**config.mk**
```make
export PLATFORM = ihp-sg13g2
export DESIGN_NAME = uart_rx_byte
export DESIGN_NICKNAME = d
export VERILOG_FILES = /design/src/rtl/uart_rx_byte_pkg.sv /design/src/rtl/uart_rx_byte_sync.sv /design/src/rtl/uart_rx_byte.sv
export SDC_FILE = /design/constraint.sdc
export NUM_CORES = 1
export LEC_CHECK = 0
export ABC_AREA = 1
export BUFFER_PORTS_ARGS = -buffer_cell sg13g2_buf_4
export CORE_MARGIN = 35
export CORE_UTILIZATION = 49
export DETAILED_ROUTE_END_ITERATION = 8
export PLACE_DENSITY_LB_ADDON = 0.12
export SLEW_MARGIN = 20
export SYNTH_ARGS = -nofsm -noshare
export SYNTH_HDL_FRONTEND = slang
export SYNTH_HIERARCHICAL = 1
export SYNTH_SLANG_ARGS = --single-unit
```
**constraint.sdc**
```tcl
create_clock -name clk -period 0.9 [get_ports clk]
set_input_delay 0.135 -clock clk [delete_from_list [all_inputs] [get_ports clk]]
set_output_delay 0.135 -clock clk [all_outputs]
set_load 0.1 [all_outputs]
```
**src/rtl/uart_rx_byte_pkg.sv**
```systemverilog
// Shared UART definitions: FSM state encoding, data width and baud divisor helper.
// Also used by the matching uart_tx.
package uart_rx_byte_pkg;

   localparam int DATA_BITS = 8;

   typedef enum logic [2:0] {
      ST_IDLE      = 3'd0,
      ST_START     = 3'd1,
      ST_DATA      = 3'd2,
      ST_PARITY    = 3'd3,
      ST_STOP      = 3'd4,
      ST_WAIT_IDLE = 3'd5
   } uart_state_t;

   function automatic int clks_per_bit(input int clk_freq, input int baud);
      return clk_freq / baud;
   endfunction

endpackage

```
**src/rtl/uart_rx_byte_sync.sv**
```systemverilog
// uart_rx_sync: two-flop synchroniser for the raw serial line.
// Both flops reset to 1 so a held reset looks like an idle line.
module uart_rx_sync
   import uart_rx_byte_pkg::*;
(
   input  logic clk,
   input  logic rst,
   input  logic i_async,
   output logic o_sync
);

   logic r_meta;
   logic r_sync;

   always_ff @(posedge clk or posedge rst) begin
      if (rst) begin
         r_meta <= 1'b1;
         r_sync <= 1'b1;
      end else begin
         r_meta <= i_async;
         r_sync <= r_meta;
      end
   end

   assign o_sync = r_sync;

endmodule

```
**src/rtl/uart_rx_byte.sv**
```systemverilog
// uart_rx_byte: 8N1 UART receiver delivering bytes on a valid/ready interface.
// Define UART_RX_PARITY_EN to add a parity bit (PARITY_ODD selects odd parity).
module uart_rx_byte
   import uart_rx_byte_pkg::*;
#(
   parameter int CLK_FREQ = 12000000,
   parameter int BAUD     = 115200
`ifdef UART_RX_PARITY_EN
   ,parameter bit PARITY_ODD = 1'b0
`endif
) (
   input  logic                 clk,
   input  logic                 rst,
   input  logic                 rx,
   output logic [DATA_BITS-1:0] rx_data,
   output logic                 rx_valid,
   input  logic                 rx_ready,
   output logic                 frame_err,
   output logic                 overrun,
   output logic                 parity_err,
   output logic                 busy
);

   localparam int CLKS_PER_BIT = clks_per_bit(CLK_FREQ, BAUD);
   localparam int BCW          = $clog2(CLKS_PER_BIT);
   localparam int BITW         = $clog2(DATA_BITS);
   localparam logic [BCW-1:0]  BAUD_LAST = BCW'(CLKS_PER_BIT - 1);
   localparam logic [BCW-1:0]  HALF_LAST = BCW'(CLKS_PER_BIT / 2 - 1);
   localparam logic [BITW-1:0] BIT_LAST  = BITW'(DATA_BITS - 1);

   generate
      if (CLKS_PER_BIT < 4) begin : g_bad_rate
         $error("uart_rx_byte: CLKS_PER_BIT must be at least 4");
      end
   endgenerate

   logic w_rxs;

   uart_rx_sync u_sync (
      .clk     (clk),
      .rst     (rst),
      .i_async (rx),
      .o_sync  (w_rxs)
   );

   uart_state_t          r_state;
   logic [BCW-1:0]       r_baud_cnt;
   logic [BITW-1:0]      r_bit_cnt;
   logic [DATA_BITS-1:0] r_shift;
   logic [DATA_BITS-1:0] r_data;
   logic                 r_valid;
   logic                 r_frame_err;
   logic                 r_overrun;
   logic                 r_parity_err;
   logic                 r_busy;
   logic                 w_tick;

   assign w_tick = (r_baud_cnt == BAUD_LAST);

`ifdef UART_RX_PARITY_EN
   logic r_par_bit;
   logic w_par_bad;
   assign w_par_bad = (((^r_shift) ^ r_par_bit) != PARITY_ODD);
`endif

   always_ff @(posedge clk or posedge rst) begin
      if (rst) begin
         r_state      <= ST_IDLE;
         r_baud_cnt   <= '0;
         r_bit_cnt    <= '0;
         r_shift      <= '0;
         r_data       <= '0;
         r_valid      <= 1'b0;
         r_frame_err  <= 1'b0;
         r_overrun    <= 1'b0;
         r_parity_err <= 1'b0;
         r_busy       <= 1'b0;
`ifdef UART_RX_PARITY_EN
         r_par_bit    <= 1'b0;
`endif
      end else begin
         r_frame_err  <= 1'b0;
         r_overrun    <= 1'b0;
         r_parity_err <= 1'b0;
         // A delivery later in this block overrides this consume.
         if (r_valid && rx_ready) begin
            r_valid <= 1'b0;
         end

         case (r_state)
            ST_IDLE: begin
               if (!w_rxs) begin
                  r_state    <= ST_START;
                  r_busy     <= 1'b1;
                  r_baud_cnt <= '0;
               end
            end

            ST_START: begin
               if (r_baud_cnt == HALF_LAST) begin
                  r_baud_cnt <= '0;
                  if (w_rxs) begin
                     r_state <= ST_IDLE;
                     r_busy  <= 1'b0;
                  end else begin
                     r_state   <= ST_DATA;
                     r_bit_cnt <= '0;
                  end
               end else begin
                  r_baud_cnt <= r_baud_cnt + 1'b1;
               end
            end

            ST_DATA: begin
               r_baud_cnt <= w_tick ? '0 : r_baud_cnt + 1'b1;
               if (w_tick) begin
                  r_shift   <= {w_rxs, r_shift[DATA_BITS-1:1]};
                  r_bit_cnt <= r_bit_cnt + 1'b1;
                  if (r_bit_cnt == BIT_LAST) begin
`ifdef UART_RX_PARITY_EN
                     r_state <= ST_PARITY;
`else
                     r_state <= ST_STOP;
`endif
                  end
               end
            end

`ifdef UART_RX_PARITY_EN
            ST_PARITY: begin
               r_baud_cnt <= w_tick ? '0 : r_baud_cnt + 1'b1;
               if (w_tick) begin
                  r_par_bit <= w_rxs;
                  r_state   <= ST_STOP;
               end
            end
`endif

            ST_STOP: begin
               r_baud_cnt <= w_tick ? '0 : r_baud_cnt + 1'b1;
               if (w_tick) begin
`ifdef UART_RX_PARITY_EN
                  r_parity_err <= w_par_bad;
`endif
                  if (w_rxs) begin
                     r_state <= ST_IDLE;
                     r_busy  <= 1'b0;
                     if (!r_valid || rx_ready) begin
                        r_data  <= r_shift;
                        r_valid <= 1'b1;
                     end else begin
                        r_overrun <= 1'b1;
                     end
                  end else begin
                     r_frame_err <= 1'b1;
                     r_state     <= ST_WAIT_IDLE;
                  end
               end
            end

            // Hold here through a break so a long low line cannot restart a frame.
            ST_WAIT_IDLE: begin
               if (w_rxs) begin
                  r_state <= ST_IDLE;
                  r_busy  <= 1'b0;
               end
            end

            default: begin
               r_state <= ST_IDLE;
               r_busy  <= 1'b0;
            end
         endcase
      end
   end

   assign rx_data    = r_data;
   assign rx_valid   = r_valid;
   assign frame_err  = r_frame_err;
   assign overrun    = r_overrun;
   assign parity_err = r_parity_err;
   assign busy       = r_busy;

endmodule

```
* Yosys cells after proc, flatten, opt, wreduce, memory -nomap -nowiden *
Cells that the tools add are included.

word-level totals
  input bits = 4
  output and inout bits = 13
  bits in registers = 35
  word-level logic and storage cells = 75

cells by class
  reductions and logical operators = 13
  equal/unequal tests = 14
  bitwise operators = 1
  $add $sub $neg = 2
  muxes and demuxes = 34

operators with widths
  operator             number
  $mux 3               10
  $mux 7               3
  $pmux 7 s3           1
  $mux 1               16
  $pmux 3 s5           1
  $ne 2x2->1 const B   6
  $reduce_and 4->1     3
  $eq 3x3->1 const B   3
  $add 7x1->7 const B  1
  $eq 7x6->1 const B   1
  $eq 7x7->1 const B   1
  $pmux 3 s2           1
  $reduce_and 6->1     1
  $pmux 1 s5           1
  $reduce_and 2->1     2
  $add 3x1->3 const B  1
  $eq 3x1->1 const B   1
  $eq 3x2->1 const B   1
  $logic_not 3->1      1
  $reduce_bool 3->1    1
  $mux 2               1
  $ne 2x1->1 const B   1
  $reduce_bool 2->1    1
  $reduce_or 2->1      1
  other kinds (4)      4

* Logic depth before layout (Yosys ltp) *
Gate-level depths: netlist of run 1.

  depth after elaboration = 6
  depth in mapped cells = 10
  gate-level depth less buffers = 10

* Modules after synthesis *
The synthesis of run 1 kept the hierarchy.

by module, submodules not included
  module        seq. area each (sq um)  area each (sq um)  cells an instance  times used
  uart_rx_byte  1616.6                  2950.2             197                1
  uart_rx_sync  98.0                    119.8              5                  1

* Worst setup path after synthesis of run 1 *
Ideal clock, no wire load.

  kind = register to register
  from = register r_valid, in the netlist rx_valid
  to = register r_data[0], in the netlist rx_data[0]
  stages on the path, launching flop included = 6
  slack = -0.162 ns
  period minus slack after synthesis = 1.062 ns
  arrival = 0.935 ns
  path buffers = 1
  required time = 0.773 ns
  library setup time = 0.127 ns
  path through = dfrbpq_1 nand2b_1 nand2_2 buf_4 nand2_1 o21ai_1

between the ends
  word-level cells in the longest chain between the ends = 3

RTL lines
  item                        line                 source
  start, declared             uart_rx_byte.sv:51   logic r_valid;
  start signal, assigned      uart_rx_byte.sv:73   r_valid <= 1'b0;
  start signal, assigned      uart_rx_byte.sv:87   r_valid <= 1'b0;
  start signal, assigned      uart_rx_byte.sv:150  r_valid <= 1'b1;
  $logic_not 1->1             uart_rx_byte.sv:148  if (!r_valid || rx_ready) begin
  $logic_or 1x1->1            uart_rx_byte.sv:148
  $reduce_and 4->1 (no line)  --
  end signal, assigned        uart_rx_byte.sv:149  r_data <= r_shift;
  end, declared               uart_rx_byte.sv:50   logic [DATA_BITS-1:0] r_data;

Every way passes these cells.
A chain may end at the register's enable or synchronous reset.

* Worst setup path in the final report of run 1 *
  from = register r_baud_cnt[0]
  to = register r_bit_cnt[0]

between the ends
  word-level cells in the longest chain between the ends = 3
  elaborated cells between the ends (all ways) = 5
  those cells by class = eq/ne (4); reduce/logical (1)

RTL lines
  item                                      line                                     source
  start, declared                           uart_rx_byte.sv:47                       logic [BCW-1:0] r_baud_cnt;
  start signal, assigned                    uart_rx_byte.sv:110                      r_baud_cnt <= r_baud_cnt + 1'b1;
  start signal, assigned                    uart_rx_byte.sv:115                      r_baud_cnt <= w_tick ? '0 : r_baud_cnt + 1'b1;
  start signal, assigned                    uart_rx_byte.sv:140                      r_baud_cnt <= w_tick ? '0 : r_baud_cnt + 1'b1;
  $eq 7x6->1 or $eq 7x7->1 (tied branches)  uart_rx_byte.sv:100, uart_rx_byte.sv:58
  $ne 2x2->1 (no line)                      --
  $reduce_and 4->1 (no line) *              --
  end signal, assigned                      uart_rx_byte.sv:118                      r_bit_cnt <= r_bit_cnt + 1'b1;
  end, declared                             uart_rx_byte.sv:48                       logic [BITW-1:0] r_bit_cnt;

Mark *: on every way between the ends. The rest lies on a longest branch, timed or not.

==> results of run 1 <==
## worst max-delay path: stages (launching register included)
cell,delay [ps]
dfrbpq_2,190
nand2_2,60
nor2b_2,70
nand2_2,110
inv_2,60
nor2_2,40
nor2_2,160
nand2_2,120
nand2_2,60
nand2_2,40
## where the power goes
| part | switching, mW | internal [mW] | total (mW) |
|---|---|---|---|
| registers | 0.106 | 2.39 | 2.50 |
| logic | 1.07 | 0.734 | 1.81 |
| clock network | 0.369 | 0.408 | 0.777 |
## cell families after synthesis
kind of cell | after synthesis
and+or+nand+nor | 102
DFF | 35
buffers and inverters | 32
AOI/OAI and AO/OA | 30
xor gates and xnor gates | 2
other | 1
## state kept, by name, summed over array words and instances (netlist names)
name / cells
r_shift: 8
u_sync/r_meta: 1
rx_data: 8
busy: 1
rx_valid: 1
overrun: 1
r_bit_cnt: 3
r_baud_cnt: 7
r_state: 3
u_sync/o_sync: 1
frame_err: 1
## metrics by stage
| step | utilization, % | setup WS [ps] | hold slack (ps) | instances |
|---|---|---|---|---|
| 6_report | 69.7 | -137 | 30.4 | 295 |
| 5_1_grt | 69.7 | -209 | 8.17 | 295 |
| 4_1_cts | 68.2 | -90.0 | 24.2 | 292 |
| 3_5_place_dp | 61.5 | -174 | 189 | 261 |
| 3_3_place_gp | 61.5 | -115 | 185 | 261 |
| 2_1_floorplan | - | -40.7 | 183 | 202 |
## per-layer routing
| layer | global-route usage [%] | up-vias | wire [um] |
|---|---|---|---|
| Metal2 | 9.32 | 683 | 3250 |
| Metal1 | - | 841 | - |
| Metal5 | 0 | - | 0 |
| Metal3 | 5.81 | 49 | 2450 |
| Metal4 | 0.0607 | 0 | 234 |
## cell type report
| class | instances | share of cell area, % |
|---|---|---|
| sequential | 35 | 41.7 |
| inverter | 29 | 4.29 |
| clock inverter | 5 | 0.656 |
| multi-input combinational | 134 | 31.2 |
| tie | 1 | 0.175 |
| timing repair buffer | 80 | 18.5 |
| clock buffer | 11 | 3.50 |
## worst max-delay path by stage
| stage | depth (start not counted) | start | slack [ps] | to |
|---|---|---|---|---|
| 4_1_cts | 7 | r_baud_cnt[1]$_DFFE_PP0P_ | -90 | rx_data[5]$_DFFE_PP0P_ |
| 6_report | 9 | r_baud_cnt[0]$_DFFE_PP0P_ | -140 | r_bit_cnt[0]$_DFFE_PP0P_ |
| 3_3_place_gp | 7 | r_state[0]$_DFFE_PP0P_ | -110 | r_bit_cnt[0]$_DFFE_PP0P_ |
| 5_1_grt | 9 | r_baud_cnt[1]$_DFFE_PP0P_ | -210 | r_bit_cnt[0]$_DFFE_PP0P_ |
| 3_5_place_dp | 7 | r_state[0]$_DFFE_PP0P_ | -170 | r_bit_cnt[0]$_DFFE_PP0P_ |
| 2_1_floorplan | 8 | r_baud_cnt[0]$_DFFE_PP0P_ | -40 | rx_data[0]$_DFFE_PP0P_ |
## synth_stat cells, drive strengths merged (3+ instances only)
master | count | share of area [%]
nand2b | 3 | 0.89
a21oi | 7 | 2.1
dfrbpq | 35 | 56
nand3 | 11 | 3.3
nand2 | 55 | 14
buf | 3 | 1.2
nor3 | 4 | 1.7
nor2 | 23 | 5.7
nor2b | 4 | 1.3
o21ai | 22 | 6.5
inv | 29 | 5.4
## what timing repair did
item / 4_1_cts / 5_1_grt
resized for setup: 36 / 20
hold buffers: 0 / 0
setup buffers: 16 / 4
pin swaps: 20 / 10
setup endpoints to repair: 30 / 32
==> summary.txt, run 1 <==
status: finished, violations left
failing checks: setup timing
post-synthesis simple-gate area fraction: 27.4%
CTS tree: done
P&R area growth vs syn: 35.2%
Worst R2R End: r_bit_cnt[0]$_DFFE_PP0P_
initial antenna violation count: 0
Reg area: 1730 um2
crit-path max FO: 8
Via density: 5.33
drc violations: 0
vias: 1573
Period minus WS final: 1040 ps
Achievable Freq: 965 MHz
clock insertion delay at the later pin of the skew report: 220 ps
RSZ-0062 raised after global routing: true
Hold Fails Final Rpt: 0
core area: 5950 um2
mux cell area share after synthesis: 0%
RR Startpoint: r_baud_cnt[0]$_DFFE_PP0P_
CP startpoint kind: flop
slew margin rel.: 89.7%
row count: 20
WP data required: 1010 ps
Reg clk slew, reported paths: 40 ps
multi-input logic area: 1300 um2
YS warnings: 4
pins over their fanout limit: 0
total negative slack: -2370 ps
Hold Path Class: in2reg
Die ar.: 22200 um2
antenna cells: 0
Design Area, Final: 4150 um2
Pwr Total: 5.08 mW
power per cell area: 1220 nW/um2
most frequent cells in the layout: 55 x buf_1, 29 x nand2_1, 26 x nand2_2, 26 x dfrbpq_1, 26 x buf_4
WS Path Type: reg2reg
vias in the first global route: 1569
placer congestion estimate: 0.494
WHS Path Cells: 2
Initial Util: 51.6%
nets@finish: 294
crit path DAT: 1140 ps
drt total wl: 5940 um
first-pass GRT wire length: 9290 um
Die Y: 149 um
tapcell count: 0
leakage power: 137 nW
DR pass1 iterations: 4
Max clock buf depth: 2
Seq/Total Area, Yosys: 55.9%
complex-gate fraction of the synthesized area: 8.98%
Final Skew: 6.36 ps
Reg2Reg Setup Slack: -140 ps
post-synthesis xor/xnor area fraction: 0.946%
max-slew violations: 0
gr ovfl total: 0
Yosys cell types: 23
clk sinks: 35
commonest non-fill, non-tap cell in the layout: buf_1
Routed Antenna Nets: 0
Final setup viols: 30
period utilization: 115%
main combinational cell family by area after synthesis: simple AND/OR/NAND/NOR gates
Syn Nets: 206
I/O Pins: 17
min-delay src: rx
Worst setup EP type: flop
number of CTS-inserted buffers: 9
Worst-Margin Slew: 258 ps
DP Wirelength: 4370 um
Mapped Cells: 202
H-tree depth: 3
GRT Util Overall: 3.70%
R2R depth: 9
initial drt markers: 105
wire per inst: 20.1 um
fillers: 299
die width: 149 um
number of port buffers: 15
share of layout cells above drive strength 1: 36.3%
Seq cells post-synth: 35
Final WS setup: -137 ps
VDD IR max: 9.10 mV
area post-placement: 3660 um2
syn avg cell area: 15.2 um2
Post-Syn Area: 3070 um2
max_cap viols: 0
worst-case hold path end point: u_sync/r_meta$_DFF_PP1_
Root Driver: buf_4
ys flop type: dfrbpq_1
pin count of the biggest net entering global routing: 9
(Power assumes the default switching activity.)
==> inputs of run 2 (changes only) <==
==> constraint.sdc (replaced) <==
create_clock -name clk -period 0.9 [get_ports clk]
set_input_delay 0.09 -clock clk [delete_from_list [all_inputs] [get_ports clk]]
set_output_delay 0.09 -clock clk [all_outputs]
set_load 0.1 [all_outputs]
==> summary.txt, run 2 (synthesis gave the netlist of run 1 again) <==
status: finished, violations left
failing checks: setup timing
slew margin rel.: 91.2% (+1.5 points)
Period minus WS final: 1090 ps (+48.9 ps)
Die ar.: 22200 um2 (unchanged)
drt total wl: 5750 um (-3.3%)
RSZ-0062 raised after global routing: true
gr ovfl total: 0 (unchanged)
Via density: 5.28 (-1.0%)
first-pass GRT wire length: 9060 um (-2.4%)
crit-path max FO: 8 (unchanged)
DP Wirelength: 4260 um (-2.6%)
Min Hold Slack: 66.3 ps (+35.9 ps)
core area: 5950 um2 (unchanged)
Initial Util: 51.6% (unchanged)
clock insertion delay at the later pin of the skew report: 220 ps (about the same)
leakage power: 138 nW (+0.26%)
tapcell count: 0 (unchanged)
drc violations: 0 (unchanged)
CP startpoint kind: flop
nets@finish: 295 (+0.34%)
commonest non-fill, non-tap cell in the layout: buf_1
P&R area growth vs syn: 34.2%
Worst-Margin Slew: 220 ps (-37.7 ps)
final cell count without fillers: 294 (-0.34%)
initial drt markers: 57 (-46%)
Hold Path Class: in2async
Reg clk slew, reported paths: 40 ps (about the same)
Achievable Freq: 921 MHz (-4.5%)
number of CTS-inserted buffers: 9 (unchanged)
H-tree depth: 3 (unchanged)
power per cell area: 1180 nW/um2 (-3.7%)
GRT Util Overall: 3.65% (-0.054 points)
pre-CTS WS: -154 ps (+19.6 ps)
most frequent cells in the layout: 54 x buf_1, 32 x nand2_1, 26 x inv_1, 26 x dfrbpq_1, 24 x buf_4
clk sinks: 35 (unchanged)
vias: 1552 (-1.3%)
final core occ: 69.2% (-0.49 points)
area post-placement: 3650 um2 (-0.30%)
Final Skew: 3.59 ps (-2.78 ps)
max-slew violations: 0 (unchanged)
Worst setup EP type: flop
VDD IR max: 15.3 mV (+68%)
Die Y: 149 um (unchanged)
pins over their fanout limit: 0 (unchanged)
die width: 149 um (unchanged)
CTS tree: done
Root Driver: buf_4
antenna cells: 0 (unchanged)
pin count of the biggest net entering global routing: 9 (unchanged)
WP data required: 1010 ps (about the same)
Design Area, Final: 4120 um2 (-0.70%)
crit path DAT: 1190 ps (+50 ps)
Final setup viols: 30 (unchanged)
initial antenna violation count: 0 (unchanged)
Routed Antenna Nets: 0 (unchanged)
period utilization: 121% (+5.4 points)
Hold Fails Final Rpt: 0 (unchanged)
number of port buffers: 15 (unchanged)
total negative slack: -3160 ps (-792 ps)
DR pass1 iterations: 4 (unchanged)
WS Path Type: reg2reg
row count: 20 (unchanged)
Final WS setup: -185 ps (-48.9 ps)
placer congestion estimate: 0.487 (-1.3%)
Pwr Total: 4.86 mW (-4.4%)
vias in the first global route: 1537 (-2.0%)
dpl cells: 263 (+0.77%)
share of layout cells above drive strength 1: 32.0% (-4.3 points)
Max clock buf depth: 2 (unchanged)
max_cap viols: 0 (unchanged)
wire per inst: 19.6 um (-3.0%)
I/O Pins: 17 (unchanged)
-- run 2: changes by cell type in the layout (fill, tap and decap cells not counted), moves of 2 or more --
cell | before | now
inv_2 | 11 | 7
inv_1 | 23 | 26
nor2_2 | 18 | 12
nand2_2 | 26 | 23
nand2_1 | 29 | 32
nor2_1 | 5 | 11
buf_4 | 26 | 24
-- run 2: where the power goes --
part           switching [mW]  internal, mW  total [mW]
combinational           0.972         0.662        1.63
clock                   0.360         0.382       0.742
sequential             0.0911          2.39        2.48
total                    1.42          3.43        4.86
-- run 2: final timing paths --
path	startpoint	end	slack, ps	cells after the start
worst max-delay path	r_baud_cnt[1]$_DFFE_PP0P_	r_bit_cnt[2]$_DFFE_PP0P_	-190	10
worst min-delay path	rst	u_sync/r_meta$_DFF_PP1_	70	2
worst max register to register	r_baud_cnt[1]$_DFFE_PP0P_	r_bit_cnt[2]$_DFFE_PP0P_	-190	10
worst min register to register	u_sync/r_meta$_DFF_PP1_	u_sync/o_sync$_DFF_PP1_	200	0
max in group asynchronous	rst	r_shift[3]$_DFFE_PP0P_	400	3
min in group clk	rx_ready	overrun$_DFF_PP0_	100	3
-- run 2: layout make-up --
| cell class | count | area, um2 |
|---|---|---|
| clock buffers | 9 | 131 |
| clock inverters | 5 | 27.2 |
| fillers | 292 | 1830 |
| inverters | 29 | 176 |
| multi-input cells | 134 | 1260 |
| flip-flops and latches | 35 | 1730 |
| tie cells | 1 | 7.26 |
| repair buffers | 81 | 784 |
-- run 2: what timing repair did --
action	in CTS	in global routing
endpoints found under the hold margin	1	0
setup buffers	14	5
hold buffers	1	0
endpoints found under the setup margin	33	33
gates cloned	0	0
gates resized for setup	36	13
pin swaps	18	13
-- run 2: layer usage --
metal   routed length [um]  share of wire (%)  global-route usage (%)
Metal5                   0                  0                       0
Metal4                 112                1.9                       0
Metal3                2280                 40                    5.51
Metal2                3360                 58                    9.52
-- run 2: worst max-delay path, cell delays in order, from the launching register on --
cell	delay, ps
dfrbpq_2	190
nand2_2	70
nor2b_2	80
nand2_2	90
buf_2	100
inv_2	30
nor2_2	30
nor2_2	160
nand2_2	120
nand2_1	50
nand2_1	50
==> inputs of run 3 (changes only) <==
--- a/config.mk
+++ b/config.mk
@@ -11,7 +11,8 @@
 export CORE_UTILIZATION = 49
 export DETAILED_ROUTE_END_ITERATION = 8
 export PLACE_DENSITY_LB_ADDON = 0.12
-export SLEW_MARGIN = 20
+export REMOVE_ABC_BUFFERS = 1
+export SLEW_MARGIN = 25
 export SYNTH_ARGS = -nofsm -noshare
 export SYNTH_HDL_FRONTEND = slang
 export SYNTH_HIERARCHICAL = 1
==> summary.txt, run 3 (synthesis gave the netlist of run 1 again) <==
H-tree depth: 3 (unchanged)
CTS tree: done
clock insertion delay at the later pin of the skew report: 230 ps (about the same)
initial drt markers: 114 (+100%)
I/O Pins: 17 (unchanged)
Worst setup EP type: flop
core area: 5950 um2 (unchanged)
Reg clk slew, reported paths: 40 ps (about the same)
tapcell count: 0 (unchanged)
Min Hold Slack: 61.9 ps (-4.31 ps)
CP Cell Sequence: inv_2 > nand2_2 > nor2_2 > nand2_2 > inv_2 > nor2_2 > nor2_2 > nand2_2 > nand2_1 > nand2_1
wire per inst: 19.7 um (+0.72%)
initial antenna violation count: 0 (unchanged)
pins over their fanout limit: 0 (unchanged)
pin count of the biggest net entering global routing: 9 (unchanged)
multi-input logic area: 1240 um2 (-1.6%)
failing checks: setup timing
vias in the first global route: 1553 (+1.0%)
first-pass GRT wire length: 8960 um (-1.1%)
leakage power: 144 nW (+4.5%)
Final setup viols: 33 (+10%)
Max clock buf depth: 2 (unchanged)
max_cap viols: 0 (unchanged)
fillers: 301 (+3.1%)
Period minus WS final: 1050 ps (-34.0 ps)
power per cell area: 1200 nW/um2 (+1.6%)
period utilization: 117% (-3.8 points)
most frequent cells in the layout: 41 x buf_1, 34 x nand2_1, 28 x dfrbpq_1
status: finished, violations left
commonest non-fill, non-tap cell in the layout: buf_1
Routed Antenna Nets: 0 (unchanged)
antenna cells: 0 (unchanged)
vias: 1484 (-4.4%)
Hold Path Class: in2async
row count: 20 (unchanged)
slew margin rel.: 91.2% (about the same)
total negative slack: -3140 ps (+20.9 ps)
final core occ: 68.1% (-1.1 points)
dpl cells: 261 (-0.76%)
number of port buffers: 15 (unchanged)
crit-path max FO: 8 (unchanged)
Final Skew: 6.94 ps (+3.36 ps)
RSZ-0062 raised after global routing: true
crit path DAT: 1170 ps (-20 ps)
final cell count without fillers: 286 (-2.7%)
P&R area growth vs syn: 32.1%
max-slew violations: 0 (unchanged)
slowest CP cell: dfrbpq_1
GRT Util Overall: 3.55% (-0.10 points)
Reg area: 1730 um2 (-0.21%)
Achievable Freq: 951 MHz (+3.2%)
clk sinks: 35 (unchanged)
DP Wirelength: 4150 um (-2.5%)
DR pass1 iterations: 4 (unchanged)
Die Y: 149 um (unchanged)
placer congestion estimate: 0.476 (-2.3%)
Hold Fails Final Rpt: 0 (unchanged)
share of layout cells above drive strength 1: 32.5% (+0.54 points)
drt total wl: 5630 um (-2.0%)
Worst-Margin Slew: 219 ps (-0.712 ps)
Via density: 5.19 (-1.7%)
Die ar.: 22200 um2 (unchanged)
Final WS setup: -151 ps (+34.0 ps)
gr ovfl total: 0 (unchanged)
WS Path Type: reg2reg
drc violations: 0 (unchanged)
WP data required: 1010 ps (about the same)
Max stage delay on crit path: 190 ps (about the same)
VDD IR max: 13.4 mV (-12%)
Root Driver: buf_4
number of CTS-inserted buffers: 9 (unchanged)
die width: 149 um (unchanged)
nets@finish: 287 (-2.7%)
Pwr Total: 4.86 mW (about the same)
Initial Util: 51.6% (unchanged)
CP startpoint kind: flop
[run 3: metal layers]
layer   GRT usage, %  part of all wire, %  routed length, um
Metal5             0                    0                  0
Metal4             0                  1.9                107
Metal3          5.25                   37               2100
Metal2          9.38                   61               3430
[run 3: layout make-up]
type | instances | area share [%]
inverters | 29 | 4.25
clock buffers | 9 | 3.22
multi-input cells | 134 | 30.7
repair buffers | 73 | 18.4
flip-flops and latches | 35 | 42.6
tie cells | 1 | 0.179
clock inverters | 5 | 0.671
[run 3: power breakdown]
part / internal (mW) / switching (mW)
clock: 0.383 / 0.372
combinational: 0.688 / 0.934
sequential: 2.39 / 0.0958
total: 3.46 / 1.40
[run 3: repair_timing]
| action | in CTS | in global routing |
|---|---|---|
| resized for setup | 33 | 14 |
| endpoints found under the hold margin | 1 | 0 |
| setup endpoints to repair | 32 | 33 |
| pin swaps | 13 | 7 |
| hold buffers | 1 | 0 |
| setup buffers | 10 | 2 |
[run 3: through the flow]
stage	instance area, um2	setup slack [ps]
after global placement	3650	-115
after global routing	4060	-223
after detailed placement	3650	-182
after floorplan	3030	-119
after CTS	4000	-103
final	4060	-151
[run 3: final timing paths]
kind | startpoint | to | slack (ps) | depth (start not counted)
setup reg to reg | r_baud_cnt[4]$_DFFE_PP0P_ | r_state[2]$_DFFE_PP0P_ | -150 | 10
min in group clk | rx_ready | overrun$_DFF_PP0_ | 130 | 3
hold reg to reg | u_sync/r_meta$_DFF_PP1_ | u_sync/o_sync$_DFF_PP1_ | 190 | 0
hold / removal | rst | u_sync/o_sync$_DFF_PP1_ | 60 | 2
max in group asynchronous | rst | r_baud_cnt[4]$_DFFE_PP0P_ | 480 | 3
setup / recovery | r_baud_cnt[4]$_DFFE_PP0P_ | r_state[2]$_DFFE_PP0P_ | -150 | 10
[run 3: worst max-delay path, delay by kind of cell, from the launching register on]
kind          cells  cell delay, ps
simple gates      8             650
flops             1             190
buf+inv           2             100
